$ cat src/rtl/alu_acc.sv
// Accumulator/ALU stage fed by the operand mux: LOAD/ADD/SUB in one cycle, MUL as a WIDTH-cycle shift-add.
// Latency: 1 edge for LOAD/ADD/SUB, WIDTH edges after accept for MUL; start is ignored while busy (no queueing).
module alu_acc #(
   parameter int WIDTH = 16
) (
   input  logic             clk,
   input  logic             rst_n,
   input  logic             start,
   input  logic [1:0]       op,
   input  logic [WIDTH-1:0] operand,
   input  logic             clear,
   output logic [WIDTH-1:0] acc,
   output logic             busy,
   output logic             done,
   output logic             overflow
);

   localparam logic [1:0] OP_LOAD = 2'b00;
   localparam logic [1:0] OP_ADD  = 2'b01;
   localparam logic [1:0] OP_SUB  = 2'b10;
   localparam logic [1:0] OP_MUL  = 2'b11;
   localparam int         CW      = (WIDTH > 1) ? $clog2(WIDTH) : 1;

   typedef enum logic {S_IDLE, S_MUL} state_t;

   state_t           state_q, state_d;
   logic [WIDTH-1:0] acc_q, acc_d;
   logic             ovf_q, ovf_d;
   logic             done_q, done_d;
   logic [WIDTH-1:0] hi_q, hi_d;
   logic [WIDTH-1:0] lo_q, lo_d;
   logic [WIDTH-1:0] mcand_q, mcand_d;
   logic [CW-1:0]    cnt_q, cnt_d;

   logic [WIDTH:0]   add_full;
   logic [WIDTH:0]   step_sum;
   logic [WIDTH-1:0] hi_nxt, lo_nxt;
   logic             last_iter;

   assign add_full  = {1'b0, acc_q} + {1'b0, operand};
   assign last_iter = (state_q == S_MUL) && (cnt_q == CW'(WIDTH - 1));

   // {hi,lo} holds the partial product in its upper half and the unconsumed multiplier bits in its lower half
   assign step_sum = {1'b0, hi_q} + (lo_q[0] ? {1'b0, mcand_q} : '0);
   assign hi_nxt   = step_sum[WIDTH:1];
   assign lo_nxt   = {step_sum[0], lo_q[WIDTH-1:1]};

   always_ff @(posedge clk or negedge rst_n) begin
      if (!rst_n) state_q <= S_IDLE;
      else        state_q <= state_d;
   end

   always_comb begin
      state_d = state_q;
      if (clear) begin
         state_d = S_IDLE;
      end else begin
         unique case (state_q)
            S_IDLE: if (start && op == OP_MUL) state_d = S_MUL;
            S_MUL:  if (last_iter)            state_d = S_IDLE;
            default:                          state_d = S_IDLE;
         endcase
      end
   end

   always_comb begin
      busy     = (state_q == S_MUL);
      acc      = acc_q;
      done     = done_q;
      overflow = ovf_q;
   end

   always_comb begin
      acc_d   = acc_q;
      ovf_d   = ovf_q;
      done_d  = 1'b0;
      hi_d    = hi_q;
      lo_d    = lo_q;
      mcand_d = mcand_q;
      cnt_d   = cnt_q;
      if (clear) begin
         acc_d   = '0;
         ovf_d   = 1'b0;
         hi_d    = '0;
         lo_d    = '0;
         mcand_d = '0;
         cnt_d   = '0;
      end else if (state_q == S_IDLE) begin
         if (start) begin
            unique case (op)
               OP_LOAD: begin
                  acc_d  = operand;
                  ovf_d  = 1'b0;
                  done_d = 1'b1;
               end
               OP_ADD: begin
                  acc_d  = add_full[WIDTH-1:0];
                  ovf_d  = ovf_q | add_full[WIDTH];
                  done_d = 1'b1;
               end
               OP_SUB: begin
                  acc_d  = acc_q - operand;
                  ovf_d  = ovf_q | (operand > acc_q);
                  done_d = 1'b1;
               end
               OP_MUL: begin
                  hi_d    = '0;
                  lo_d    = acc_q;
                  mcand_d = operand;
                  cnt_d   = '0;
               end
               default: ;
            endcase
         end
      end else begin
         hi_d  = hi_nxt;
         lo_d  = lo_nxt;
         cnt_d = cnt_q + CW'(1);
         if (last_iter) begin
            acc_d  = lo_nxt;
            ovf_d  = ovf_q | (|hi_nxt);
            done_d = 1'b1;
         end
      end
   end

   always_ff @(posedge clk or negedge rst_n) begin
      if (!rst_n) begin
         acc_q   <= '0;
         ovf_q   <= 1'b0;
         done_q  <= 1'b0;
         hi_q    <= '0;
         lo_q    <= '0;
         mcand_q <= '0;
         cnt_q   <= '0;
      end else begin
         acc_q   <= acc_d;
         ovf_q   <= ovf_d;
         done_q  <= done_d;
         hi_q    <= hi_d;
         lo_q    <= lo_d;
         mcand_q <= mcand_d;
         cnt_q   <= cnt_d;
      end
   end

endmodule

$ cat config.mk
export PLATFORM = asap7
export DESIGN_NAME = alu_acc
export DESIGN_NICKNAME = d
export VERILOG_FILES = /design/src/rtl/alu_acc.sv
export SDC_FILE = /design/constraint.sdc
export NUM_CORES = 1
export LEC_CHECK = 0
export ABC_AREA = 1
export CAP_MARGIN = 10
export CELL_PAD_IN_SITES_DETAIL_PLACEMENT = 0
export CELL_PAD_IN_SITES_GLOBAL_PLACEMENT = 1
export CORE_ASPECT_RATIO = 0.6
export CORE_UTILIZATION = 46
export CORNER = BC
export CTS_CLUSTER_SIZE = 14
export DETAILED_ROUTE_END_ITERATION = 6
export DONT_BUFFER_PORTS = 1
export GPL_TIMING_DRIVEN = 0
export MAX_ROUTING_LAYER = M5
export PLACE_DENSITY = 0.88
export REMOVE_ABC_BUFFERS = 1
export SYNTH_ARGS = -nofsm -noshare
export SYNTH_HDL_FRONTEND = slang
export SYNTH_SLANG_ARGS = --single-unit
$ cat constraint.sdc
# times in ps, capacitances in fF
create_clock -name clk -period 280 [get_ports clk]
set_input_delay 70 -clock clk [delete_from_list [all_inputs] [get_ports clk]]
set_output_delay 70 -clock clk [all_outputs]
set_load 5 [all_outputs]
### Word-level counts from Yosys, hierarchy flattened

Cells that the tools add are included.

* bits in registers: 71
* bits of input ports: 22
* output and inout bits: 19
* word-level logic and storage cells: 72

* $add $sub $neg: 4
* $lt $le $gt $ge: 1
* equal/unequal tests: 6
* muxes and demuxes: 36
* bitwise operators: 4
* reductions and logical operators: 13

Operators with widths (number)
* 2-to-1 mux 16 bit: 17
* case mux 16 bit (3 select lines): 1
* adder 16 x 16 -> 17 bit: 2
* greater-than comparator 16 bit: 1
* 2-to-1 mux 4 bit: 4
* OR reduction 16 bit: 1
* subtractor 16 bit: 1
* 2-to-1 mux 1 bit: 12
* AND reduction 3 bit: 2
* nonzero test 3 bit: 2
* nonzero test 5 bit: 1
* adder 4 x 1 -> 4 bit (second input constant): 1
* == test 2 bit (second input constant): 2
* == test 4 bit (second input constant): 1
* nonzero test 2 bit: 2
* != test 3 x 2 -> 1 bit (second input constant): 1
* bitwise OR 1 bit: 3
* case mux 1 bit (3 select lines): 1
* OR reduction 3 bit: 1
* == test 2 x 1 -> 1 bit (second input constant): 1
* logical AND 1 bit: 2
* logical NOT 2 bit: 1
* != test 2 bit (second input constant): 1
* case mux 1 bit (2 select lines): 1
* 2 further kinds: 2

### Longest topological paths before layout

Gate-level depths: netlist (run 1).

* depth in word-level cells: 7
* mapped depth: 16
* depth with buffers taken out: 14

### Worst setup path before layout (run 1)

Ideal clock, no wire load.

* path type: reg-to-reg
* from: register lo_q[0]
* to: register ovf_q (netlist: overflow)
* library setup time: 15.0 ps
* arrival time: 278.1 ps
* required time: 265.0 ps
* path slack: -13.1 ps
* stages on the path, launching flop included: 15
* path buffers: 2
* period minus slack after synthesis: 293.1 ps
* cells stage by stage: DFFASRHQNx1 -> BUFx12f -> BUFx6f -> NOR2x1 -> NAND2x1 -> FAx1 -> INVx1 -> NOR3x1 -> OAI21x1 -> OA21x2 -> XOR2x2 -> NOR2x1 -> NAND3x1 -> OAI21x1 -> AOI21x1

* cells in the longest elaborated chain, start to end: 7

Ends and longest elaborated chain
* from (decl): line 31 `logic [WIDTH-1:0] lo_q, lo_d;`
* from (signal assigned): line 141 `lo_q <= lo_d;`
* 2-to-1 mux 16 bit: line 44 `assign step_sum = {1'b0, hi_q} + (lo_q[0] ? {1'b0, mcand_q} : '0);`
* adder 16 x 16 -> 17 bit: line 44
* OR reduction 16 bit: line 121 `ovf_d = ovf_q | (|hi_nxt);`
* bitwise OR 1 bit: line 121
* 2-to-1 mux 1 bit: line 119 `if (last_iter) begin`
* 2-to-1 mux 1 bit: line 88 `end else if (state_q == S_IDLE) begin`
* 2-to-1 mux 1 bit: line 81 `if (clear) begin`
* to (signal assigned): line 138 `ovf_q <= ovf_d;`
* to (decl): line 28 `logic ovf_q, ovf_d;`

Every way passes these cells. The select of a mux whose other input is x is not followed.
A chain may end at the register's enable or synchronous reset.

### Final worst setup path (run 1)

Same ends and word-level chain as after synthesis.

==> summary.md, run 1 <==
| Metric | Value |
|---|---|
| Critical Path Sink | overflow |
| Final slew viol count | 0 |
| Sequential cell area fraction in the yosys report | 27.3% |
| Main synth FF type | DFFASRHQNx1_ASAP7_75t_R |
| Die Height | 13.4 um |
| Tightest Pin Transition | 127 ps |
| Setup total negative slack | -1.86 ps |
| Commonest cells after routing, fill and taps aside | INVx1_ASAP7_75t_R, NOR2x1_ASAP7_75t_R, NAND2x1_ASAP7_75t_R |
| Core region area | 209 sq um |
| Standard cell area after detailed placement | 102 sq um |
| Area of all placed cells without fillers | 109 sq um |
| Worst setup SP type | flip-flop |
| Gr ovfl total | 0 |
| Post-DR wirelength/cell | 2.34 um |
| Endpoint of the most critical register-to-register path | overflow |
| Die span in x | 20.9 um |
| Reg clk slew, reported paths | 18 ps |
| Launch point of the worst reg-to-reg path | lo_q[0] |
| Max Cap Viol | 0 |
| Path type of the worst min-delay path | in -> async |
| Synth cell types | 38 |
| Fraction of the core area covered by cells at the end of the flow | 52.1% |
| Via count of the first global-routing pass | 6,593 |
| Clock sink count | 71 |
| Floorplan die area | 279 sq um |
| Clock period minus worst slack | 281 ps |
| Cell with the biggest individual delay on the critical path | DFFASRHQNx1_ASAP7_75t_R |
| Final Worst Setup Slack | -1.42 ps |
| Static Leak | 61.3 nW |
| Critical path endpoint category | flip-flop |
| Arrival @ worst endpoint | 316 ps |
| Total inserted antenna cells | 0 |
| Register bit count reported by yosys | 71 |
| Synth Area per Inst | 0.120 sq um |
| H-Tree Depth | 3 |
| Logic depth of the worst register-to-register path | 14 |
| RSZ-0062 raised after global routing | true |
| Failing checks | setup timing |
| Final period utilization | 101% |
| Number of warnings printed during yosys synthesis | 1 |
| Clock skew | 3.18 ps |
| Post-route worst hold slack | 3.13 ps |
| Share of async-settable or async-resettable flops after synthesis | 100% |
| Aggregate global-route resource usage | 13.4% |
| Pwr Density | 8580 nW/um^2 |
| Final Hold Vio Count | 0 |
| Fmax | 3550 MHz |
| Number of inserted filler cells in the final layout | 1,128 |
| Iter 0 DRT Violations | 196 |
| Post-route antenna net violation count | 0 |
| Number of standard cells in the final layout excluding fillers | 1,011 |
| Most frequent cell on the critical path | OAI21x1_ASAP7_75t_R |
| Vias post-DR | 7,629 |
| Root buf cell | BUFx4_ASAP7_75t_R |
| Cells along the critical path | BUFx3, BUFx12f, NOR2x2, XOR2x2, NOR2x1, AOI21x1, BUFx3, OAI21x1, AND2x2, OAI21x1, NOR2x1, NAND3x1, OAI21x1, AOI21x1 |
| Share of final-layout standard cells stronger than drive strength 1 | 21.6% |
| Critical Setup Path Class | reg -> reg |
| Half-perimeter wire length after placement | 1780 um |
| Slack of the worst reg-to-reg path | -1 ps |
| DR pass1 iterations | 4 |
| Count of nets after finishing | 950 |
| DRC | 0 |
| Worst vdd ir | 3.21 mV |
| Starting density of the core | 47.3% |
| Area overhead of the layout relative to synthesis | 9.96% |
| Result of the run | complete, but fails checks |
| Clock tree from TritonCTS | done |
| Vias per Instance | 7.55 |
| Netlist area before placement | 98.8 sq um |
| Number of port buffers | 0 |
| Maximum number of pins on one net before global-route repair | 72 |
| Maximum number of buffers from clock root to sink | 2 |
| Total wirelength of the detailed-routed design | 2360 um |
| Insertion delay of the later-clocked pin in the worst-skew pair | 48 ps |
| Clock buffer count from CTS | 9 |
| Required time of the critical path | 315 ps |
| Crit path from | lo_q[0] |
| Max stage delay on crit path | 50 ps |
| Largest fanout on the critical path | 14 |
| I/O pin cnt | 41 |
| Number of cells in the design after placement | 954 |
| Max transition margin | 60.2% |
| Gate count of the mapped netlist | 826 |
| Most common cell after layout, fill and taps aside | INVx1_ASAP7_75t_R |
| Global-route wire length before repair | 3590 um |
| Final setup fails | 2 |
| Standard-cell row count | 41 |
| Global placer's final weighted congestion | 0.646 |
timing repair:
action                                  CTS  global route
cloned                                    0             0
setup buffers                            20            20
pin swaps                                17            21
hold endpoints to repair                  0             5
gates resized for setup                  13            14
endpoints found under the setup margin   68            21
hold buffers                              0             1
synthesized netlist by cell type, drive strengths merged, types with 2 or more instances:
cell type | instances | area, sq um
OAI21 | 56 | 6.53
OA211 | 2 | 0.233
AOI221 | 3 | 0.612
OA21 | 25 | 2.55
MAJ | 2 | 0.262
FA | 4 | 0.816
AO32 | 12 | 1.40
BUF | 24 | 2.22
OR2 | 4 | 0.350
AO22 | 37 | 4.86
NAND2 | 89 | 8.14
NOR3 | 9 | 1.44
OR3 | 3 | 0.277
OAI22 | 9 | 1.31
AOI21 | 47 | 5.48
AOI22 | 2 | 0.292
DFFASRHQN | 71 | 26.9
AND3 | 12 | 1.05
NAND3 | 8 | 1.28
NOR2 | 97 | 8.72
AND2 | 26 | 2.27
XOR2 | 41 | 6.58
AO21 | 72 | 6.30
OR4 | 2 | 0.204
INV | 157 | 6.98
AO221 | 6 | 0.875
XNOR2 | 3 | 0.481
critical path, delay by kind of cell, from the launching register on:
kind	cells	cell delay, ps
xor+xnor	1	31
flops	1	50
compound gates	5	59
buf+inv	3	58
simple gates	5	63
layer usage:
layer | part of all wire [%] | up-vias | wire [um] | GRT usage [%]
M3 | 40 | 592 | 951 | 16.6
M5 | 1.4 | 0 | 33 | 1.18
M2 | 41 | 4189 | 967 | 28.5
M4 | 17 | 28 | 409 | 4.61
M6 | 0 | 0 | 0 | -
M7 | 0 | - | 0 | -
M1 | - | 2820 | - | -
flip-flops by register name, summed over array words and instances, names as in the netlist:
signal	flops
overflow	1
busy	1
hi_q	16
lo_q	16
acc	16
cnt_q	4
done	1
mcand_q	16
layout make-up:
class / count / area [sq um] / share of cell area (%)
Timing Repair Buffer: 41 / 3.92 / 3.61
Sequential cell: 71 / 26.9 / 24.8
Clock inverter: 4 / 0.335 / 0.309
Tie cell: 71 / 3.11 / 2.86
Multi-Input combinational cell: 573 / 63.4 / 58.4
Tap cell: 82 / 2.39 / 2.20
Inverter: 157 / 7.17 / 6.60
Clock buffer: 12 / 1.34 / 1.24
cells by family after synthesis:
group	Yosys count	share of synthesized area, %
buffers and inverters	181	9.32
other	1	0.0443
XOR/XNOR	44	7.14
flip-flops	71	27.3
AND/OR/NAND/NOR	251	24.2
adder cells (fa/ha/maj)	6	1.09
AO/OA/AOI/OAI	272	31.0
stage by stage:
stage / power (mW) / setup slack (ps)
4_1_cts: 0.918 / -2.75
2_1_floorplan: 0.600 / -112
3_3_place_gp: 0.638 / -223
6_report: 0.932 / -1.42
5_1_grt: 0.960 / -11.0
3_5_place_dp: 0.639 / -219
worst min path at each step:
stage	startpoint	end	slack [ps]	depth (start not counted)
after floorplan	hi_q[12]	hi_q[12]	38	1
after global placement	hi_q[10]	hi_q[10]	39	1
after detailed placement	hi_q[10]	hi_q[10]	39	1
after CTS	rst_n	acc[4]	1	0
after global routing	rst_n	lo_q[13]	0.3	0
final	rst_n	mcand_q[15]	3	0
report_power, final:
group	internal, mW	total, mW	switching (mW)
registers	0.253	0.276	0.0231
logic	0.159	0.387	0.228
clock network	0.122	0.269	0.147
total	0.534	0.932	0.398
No activity file was read; power rests on OpenSTA's default activity.
==> run 2: changes to the inputs <==
--- a/config.mk
+++ b/config.mk
@@ -7,10 +7,8 @@
 export LEC_CHECK = 0
 export ABC_AREA = 1
 export CAP_MARGIN = 10
-export CELL_PAD_IN_SITES_DETAIL_PLACEMENT = 0
-export CELL_PAD_IN_SITES_GLOBAL_PLACEMENT = 1
 export CORE_ASPECT_RATIO = 0.6
-export CORE_UTILIZATION = 46
+export CORE_UTILIZATION = 58
 export CORNER = BC
 export CTS_CLUSTER_SIZE = 14
 export DETAILED_ROUTE_END_ITERATION = 6
==> summary.md, run 2 (synthesis gave the netlist of run 1 again) <==
| Metric | Value |
|---|---|
| Core region area | 168 sq um (-20%) |
| Crit path from | lo_q[0] |
| Die Height | 12.1 um (-9.3%) |
| Half-perimeter wire length after placement | 1700 um (-4.4%) |
| Pwr Density | 8820 nW/um^2 (+2.7%) |
| Starting density of the core | 58.9% (+12 points) |
| Static Leak | 62.1 nW (+1.4%) |
| Aggregate global-route resource usage | 16.0% (+2.5 points) |
| Global placer's final weighted congestion | 0.698 (+8.1%) |
| Required time of the critical path | 314 ps (about the same) |
| Final slew viol count | 0 (unchanged) |
| Standard-cell row count | 37 (-9.8%) |
| Max Cap Viol | 0 (unchanged) |
| Clock skew | 3.67 ps (+0.491 ps) |
| Sequential Power Share | 28.6% (-1.0 points) |
| Post-DR wirelength/cell | 2.32 um (-0.60%) |
| Vias post-DR | 7,898 (+3.5%) |
| DRC | 0 (unchanged) |
| Critical path endpoint category | flip-flop |
| Root buf cell | BUFx4_ASAP7_75t_R |
| Share of final-layout standard cells stronger than drive strength 1 | 21.4% (-0.19 points) |
| Clock sink count | 71 (unchanged) |
| H-Tree Depth | 3 (unchanged) |
| Final setup fails | 1 (-1) |
| Vias per Instance | 7.88 (+4.5%) |
| Tightest Pin Transition | 135 ps (+7.77 ps) |
| Clock tree from TritonCTS | done |
| Die span in x | 18.8 um (-9.9%) |
| Maximum number of pins on one net before global-route repair | 72 (unchanged) |
| RSZ-0062 raised after global routing | true |
| Maximum number of buffers from clock root to sink | 2 (unchanged) |
| Global-route wire length before repair | 3560 um (-0.86%) |
| Floorplan die area | 228 sq um (-18%) |
| Count of nets after finishing | 949 (-0.11%) |
| Final Hold Vio Count | 0 (unchanged) |
| Total inserted antenna cells | 0 (unchanged) |
| Final Worst Setup Slack | -2.25 ps (-0.828 ps) |
| I/O pin cnt | 41 (unchanged) |
| Failing checks | setup timing |
| Launch point of the worst reg-to-reg path | lo_q[0] |
| Worst setup SP type | flip-flop |
| Result of the run | complete, but fails checks |
| Post-route worst hold slack | 5.25 ps (+2.12 ps) |
| Iter 0 DRT Violations | 169 (-14%) |
| Reg clk slew, reported paths | 19 ps (about the same) |
| Worst vdd ir | 4.04 mV (+26%) |
| Critical Path Sink | overflow |
| Total wirelength of the detailed-routed design | 2330 um (-1.5%) |
| Via count of the first global-routing pass | 6,726 (+2.0%) |
| Fmax | 3540 MHz (-0.29%) |
| Logic depth of the worst register-to-register path | 14 (unchanged) |
| Final period utilization | 101% (+0.30 points) |
| Standard cell area after detailed placement | 102 sq um (-0.23%) |
| Endpoint of the most critical register-to-register path | overflow |
| Arrival @ worst endpoint | 317 ps (about the same) |
| Critical Setup Path Class | reg -> reg |
| Largest fanout on the critical path | 4 (-10) |
| Combinational power share | 40.7% (-0.8 points) |
| Most common cell after layout, fill and taps aside | INVx1_ASAP7_75t_R |
| Switching share of power | 42.7% (about the same) |
| Insertion delay of the later-clocked pin in the worst-skew pair | 49 ps (about the same) |
| Number of port buffers | 0 (unchanged) |
| Clock period minus worst slack | 282 ps (+0.828 ps) |
| Clock buffer count from CTS | 9 (unchanged) |
| Area of all placed cells without fillers | 109 sq um (+0.35%) |
| Net load switching power | 411 uW (+3.2%) |
| Area overhead of the layout relative to synthesis | 10.3% |
| Slack of the worst reg-to-reg path | -2 ps (about the same) |
| DR pass1 iterations | 4 (unchanged) |
| Path type of the worst min-delay path | in -> async |
| Post-route antenna net violation count | 0 (unchanged) |
| Cell-internal power | 550 uW (+3.0%) |
| Gr ovfl total | 0 (unchanged) |
| Proportion of power drawn by the clock network | 30.7% (+1.9 points) |
| Max transition margin | 57.7% (-2.4 points) |
| Commonest cells after routing, fill and taps aside | INVx1_ASAP7_75t_R, NOR2x1_ASAP7_75t_R, NAND2x1_ASAP7_75t_R |
run 2: changes by cell type in the layout (fill, tap and decap cells not counted), moves of 2 or more:
cell	before	now
BUFx8_ASAP7_75t_R	2	0
NAND2x1_ASAP7_75t_R	82	80
BUFx6f_ASAP7_75t_R	3	5
BUFx12_ASAP7_75t_R	0	2
BUFx3_ASAP7_75t_R	36	31
NAND2x2_ASAP7_75t_R	7	9
INVx1_ASAP7_75t_R	140	142
run 2: cell type report:
class | count | area [sq um]
Timing Repair Buffer | 40 | 4.16
Clock buffer | 11 | 1.39
Multi-Input combinational cell | 573 | 63.5
Tie cell | 71 | 3.11
Fill cell | 828 | 58.8
Inverter | 157 | 7.13
Tap cell | 74 | 2.16
Clock inverter | 5 | 0.656
Sequential cell | 71 | 26.9
run 2: worst min path at each step:
stage | start | end | cells past startpoint | slack [ps]
CTS | rst_n | acc[13] | 0 | 2
global placement | hi_q[12] | hi_q[12] | 1 | 39
finish | rst_n | mcand_q[14] | 0 | 5
detailed placement | hi_q[10] | hi_q[10] | 1 | 39
global route | rst_n | mcand_q[15] | 0 | 2
floorplan | hi_q[12] | hi_q[12] | 1 | 38
run 2: critical path: stages (launching register included):
cell and delay, ps:
DFFASRHQNx1_ASAP7_75t_R 50, BUFx6f_ASAP7_75t_R 20, NOR2x2_ASAP7_75t_R 9, NAND2x2_ASAP7_75t_R 9
FAx1_ASAP7_75t_R 24, INVx1_ASAP7_75t_R 21, OAI21x1_ASAP7_75t_R 18, NAND2x1_ASAP7_75t_R 11
OAI21x1_ASAP7_75t_R 19, AOI21x1_ASAP7_75t_R 13, XOR2x2_ASAP7_75t_R 28, NOR2x1_ASAP7_75t_R 10
NAND3x1_ASAP7_75t_R 11, OAI21x1_ASAP7_75t_R 10, AOI21x1_ASAP7_75t_R 10
run 2: what timing repair did:
| item | in CTS | in global routing |
|---|---|---|
| gates resized for setup | 20 | 8 |
| hold buffers | 0 | 1 |
| gates cloned | 0 | 0 |
| endpoints found under the hold margin | 0 | 6 |
| setup endpoints to repair | 67 | 9 |
| pin swaps | 31 | 16 |
| setup buffers | 30 | 10 |
run 2: power groups by stage:
| stage | registers, mW | logic (mW) | clock network (mW) |
|---|---|---|---|
| 6_report | 0.275 | 0.391 | 0.295 |
| 2_1_floorplan | 0.287 | 0.313 | 0 |
| 3_3_place_gp | 0.290 | 0.344 | 0 |
| 5_1_grt | 0.276 | 0.402 | 0.304 |
| 3_5_place_dp | 0.291 | 0.347 | 0 |
| 4_1_cts | 0.275 | 0.377 | 0.293 |
run 2: stage by stage:
| step | TNS (ps) | utilization [%] | setup WS (ps) | power [mW] | instances |
|---|---|---|---|---|---|
| finish | -2.25 | 65.0 | -2.25 | 0.961 | 1002 |
| global route | -21.3 | 65.0 | -17.3 | 0.983 | 1002 |
| CTS | -6.20 | 64.3 | -4.08 | 0.945 | 992 |
| detailed placement | -8569 | 60.7 | -212 | 0.638 | 946 |
| global placement | -8060 | 60.7 | -204 | 0.634 | 946 |
| floorplan | -3486 | - | -112 | 0.600 | 872 |
run 2: per-layer routing:
| metal | part of all wire (%) | routed length [um] | track usage, % |
|---|---|---|---|
| M2 | 35 | 823 | 32.1 |
| M4 | 21 | 477 | 4.97 |
| M5 | 1.4 | 32 | 1.47 |
| M7 | 0 | 0 | - |
| M6 | 0 | 0 | - |
| M3 | 43 | 993 | 21.6 |
==> run 3: changes to the inputs <==
--- a/config.mk
+++ b/config.mk
@@ -5,17 +5,17 @@
 export SDC_FILE = /design/constraint.sdc
 export NUM_CORES = 1
 export LEC_CHECK = 0
-export ABC_AREA = 1
 export CAP_MARGIN = 10
 export CORE_ASPECT_RATIO = 0.6
-export CORE_UTILIZATION = 58
+export CORE_UTILIZATION = 59
 export CORNER = BC
+export CTS_BUF_LIST = BUFx4_ASAP7_75t_R BUFx8_ASAP7_75t_R
 export CTS_CLUSTER_SIZE = 14
 export DETAILED_ROUTE_END_ITERATION = 6
 export DONT_BUFFER_PORTS = 1
 export GPL_TIMING_DRIVEN = 0
 export MAX_ROUTING_LAYER = M5
-export PLACE_DENSITY = 0.88
+export PLACE_DENSITY = 0.89
 export REMOVE_ABC_BUFFERS = 1
 export SYNTH_ARGS = -nofsm -noshare
 export SYNTH_HDL_FRONTEND = slang
==> summary.md, run 3 <==
| Metric | Value |
|---|---|
| Commonest cells after routing, fill and taps aside | DFFASRHQNx1_ASAP7_75t_R, TIEHIx1_ASAP7_75t_R, INVx1_ASAP7_75t_R |
| Simple-gate area share of the yosys netlist | 21.3% (-2.9 points) |
| List of most frequent post-synthesis cells | DFFASRHQNx1_ASAP7_75t_R, INVx1_ASAP7_75t_R, OA211x2_ASAP7_75t_R, AND2x2_ASAP7_75t_R, NAND2x1_ASAP7_75t_R |
| Clock skew | 4.47 ps (+0.801 ps) |
| Worst vdd ir | 3.24 mV (-20%) |
| Clock tree from TritonCTS | done |
| Area overhead of the layout relative to synthesis | 3.87% |
| Gr ovfl total | 0 (unchanged) |
| Maximum number of pins on one net before global-route repair | 72 (unchanged) |
| Area share of the leading cell type in the synthesized netlist | 26.5% (-0.72 points) |
| Highest signal layer in the routed design | M5 |
| Largest fanout on the critical path | 4 (unchanged) |
| Main synth FF type | DFFASRHQNx1_ASAP7_75t_R |
| Fmax | 2950 MHz (-17%) |
| Starting density of the core | 60.1% (+1.2 points) |
| Total wirelength of the detailed-routed design | 2290 um (-1.7%) |
| Vias post-DR | 7,935 (+0.47%) |
| Fraction of the mapped netlist area in compound gates | 31.1% (+0.052 points) |
| M4 WL post-DR | 460 um (-3.6%) |
| Number of cells in the design after placement | 863 (-8.8%) |
| Combinational family with the most area after synthesis | compound AO/OA/AOI/OAI gates |
| Global placer's final weighted congestion | 0.667 (-4.5%) |
| Share of async-settable or async-resettable flops after synthesis | 100% (unchanged) |
| Post-placement setup slack | -217 ps (-4.83 ps) |
| Floorplan die area | 230 sq um (+0.85%) |
| Arrival @ worst endpoint | 384 ps (+67 ps) |
| Adder-Cell Fraction of Synth Area | 4.30% (+3.2 points) |
| Insertion delay of the later-clocked pin in the worst-skew pair | 50 ps (about the same) |
| Number of inserted filler cells in the final layout | 798 (-3.6%) |
| Failing checks | setup timing |
| Post-route antenna net violation count | 0 (unchanged) |
| Post-DR wirelength/cell | 2.54 um (+9.5%) |
| Final Worst Setup Slack | -59.1 ps (-56.8 ps) |
| Required time of the critical path | 325 ps (+10 ps) |
| Tightest Pin Transition | 230 ps (+94.8 ps) |
| Register bit count reported by yosys | 71 (unchanged) |
| Synth cell types | 50 (+32%) |
| Static Leak | 61.5 nW (-1.0%) |
| Clock period minus worst slack | 339 ps (+56.8 ps) |
| Max transition margin | 28.1% (-30 points) |
| Xor/xnor share of the synthesized area | 8.58% (+1.4 points) |
| Number of warnings printed during yosys synthesis | 1 (unchanged) |
| H-Tree Depth | 3 (unchanged) |
| I/O pin cnt | 41 (unchanged) |
| Die span in x | 18.9 um (+0.44%) |
| Sequential cell area fraction in the yosys report | 26.5% (-0.72 points) |
| Library cell with the largest summed area after synthesis | DFFASRHQNx1_ASAP7_75t_R |
| Die Height | 12.2 um (+0.40%) |
| Clock sink count | 71 (unchanged) |
| DRC | 0 (unchanged) |
| Critical Setup Path Class | reg -> reg |
| Final Hold Vio Count | 0 (unchanged) |
| Final setup fails | 17 (+16) |
| Worst setup SP type | flip-flop |
| Reg clk slew, reported paths | 20 ps (about the same) |
| Total inserted antenna cells | 0 (unchanged) |
| Total power after layout | 1.01 mW (+4.7%) |
| Final period utilization | 121% (+20 points) |
| Half-perimeter wire length after placement | 1620 um (-4.7%) |
| Gate count of the mapped netlist | 781 (-5.4%) |
| Root buf cell | BUFx4_ASAP7_75t_R |
| Path type of the worst min-delay path | in -> async |
| Total routed wire length on the M2 layer | 802 um (-2.6%) |
| Final slew viol count | 0 (unchanged) |
| Critical path endpoint category | flip-flop |
| Vias per Instance | 8.82 (+12%) |
| Hold buffer count at cts | 0 (unchanged) |
| Fraction of the core area covered by cells at the end of the flow | 62.4% (-2.5 points) |
| DR pass1 iterations | 4 (unchanged) |
| Number of port buffers | 0 (unchanged) |
| Core region area | 169 sq um (+0.64%) |
| Share of final-layout standard cells stronger than drive strength 1 | 39.0% (+18 points) |
| Pwr Density | 9550 nW/um^2 (+8.3%) |
| Clock buffer count from CTS | 9 (unchanged) |
| Leading cell types by total area after synthesis | DFFASRHQNx1_ASAP7_75t_R, OA211x2_ASAP7_75t_R, XNOR2x2_ASAP7_75t_R |
| Number of standard cells in the final layout excluding fillers | 900 (-10%) |
| Maximum number of buffers from clock root to sink | 2 (unchanged) |
| Global-route wire length before repair | 3590 um (+0.81%) |
| Result of the run | complete, but fails checks |
| Count of nets after finishing | 847 (-11%) |
| Synth Area per Inst | 0.130 sq um (+8.6%) |
| Via count of the first global-routing pass | 6,847 (+1.8%) |
| Standard-cell row count | 37 (unchanged) |
| Detail Route M3 WL | 992 um (-0.10%) |
| Post-route worst hold slack | 1.08 ps (-4.18 ps) |
| Max Cap Viol | 0 (unchanged) |
| RSZ-0062 raised after global routing | true |
| Iter 0 DRT Violations | 313 (+85%) |
| Netlist area before placement | 101 sq um (+2.7%) |
| Aggregate global-route resource usage | 15.7% (-0.28 points) |
==> run 3: cell types whose count changed in the layout (fill, tap and decap cells not counted), sizes merged, moves of 37 or more <==
cell	previous run	this run
XNOR2	3	40
NOR2	97	33
NAND2	89	46
OA211	2	53
INV	161	77
OR3	3	40
OAI21	56	13
==> run 3: what timing repair did <==
item | 4_1_cts | 5_1_grt
pin swaps | 23 | 17
resized for setup | 14 | 1
setup buffers | 18 | 4
setup endpoints to repair | 69 | 17
==> run 3: worst max-delay path: stages (launching register included) <==
cell	delay [ps]
DFFASRHQNx1_ASAP7_75t_R	49
INVx2_ASAP7_75t_R	19
AND2x4_ASAP7_75t_R	19
FAx1_ASAP7_75t_R	18
INVx1_ASAP7_75t_R	17
FAx1_ASAP7_75t_R	18
INVx1_ASAP7_75t_R	14
MAJx2_ASAP7_75t_R	22
MAJx2_ASAP7_75t_R	23
AO221x2_ASAP7_75t_R	30
AO21x1_ASAP7_75t_R	20
AND5x1_ASAP7_75t_R	20
OR3x2_ASAP7_75t_R	22
AO221x1_ASAP7_75t_R	22
AO21x2_ASAP7_75t_R	18
==> run 3: cells by family (layout without fill, tap and decap cells) <==
kind of cell             after synthesis  after routing
AND/OR/NAND/NOR                      237            237
AO/OA/AOI/OAI                        253            253
XOR/XNOR                              54             54
adder cells (fa/ha/maj)               31             31
flip-flops                            71             71
buffers and inverters                134            109
other                                  1             71
==> run 3: worst paths after layout <==
kind	from	to	slack [ps]	cells after the start
max in group asynchronous	rst_n	mcand_q[0]	229	0
max	acc[0]	acc[15]	-59	14
max reg2reg	acc[0]	acc[15]	-59	14
min	rst_n	mcand_q[15]	1	0
min in group clk	clear	acc[2]	17	1
min reg2reg	lo_q[4]	lo_q[4]	42	1
==> run 3: where the power goes <==
part / internal [mW] / switching [mW]
Combinational: 0.221 / 0.217
Sequential: 0.267 / 0.0401
Clock: 0.111 / 0.151
==> run 3: routing by layer <==
layer,global-route usage (%),up-vias
M5,1.54,0
M4,4.22,41
M3,21.4,796
M1,-,2795
M6,-,0
M2,31.8,4303
M7,-,-
==> run 3: cell type report <==
| cell class | instances | area [sq um] | area share [%] |
|---|---|---|---|
| multi-input cells | 575 | 66.3 | 62.9 |
| flip-flops and latches | 71 | 26.9 | 25.5 |
| inverters | 72 | 3.27 | 3.10 |
| repair buffers | 21 | 2.01 | 1.91 |
| tie cells | 71 | 3.11 | 2.95 |
| clock inverters | 5 | 0.394 | 0.374 |
| clock buffers | 11 | 1.20 | 1.13 |
| well taps | 74 | 2.16 | 2.05 |
==> run 3: per-stage QoR <==
stage          instance area, sq um  setup TNS [ps]
5_1_grt                         105            -713
2_1_floorplan                  99.3           -3236
3_3_place_gp                    101           -7163
3_5_place_dp                    101           -7402
6_report                        105            -597
4_1_cts                         105            -531
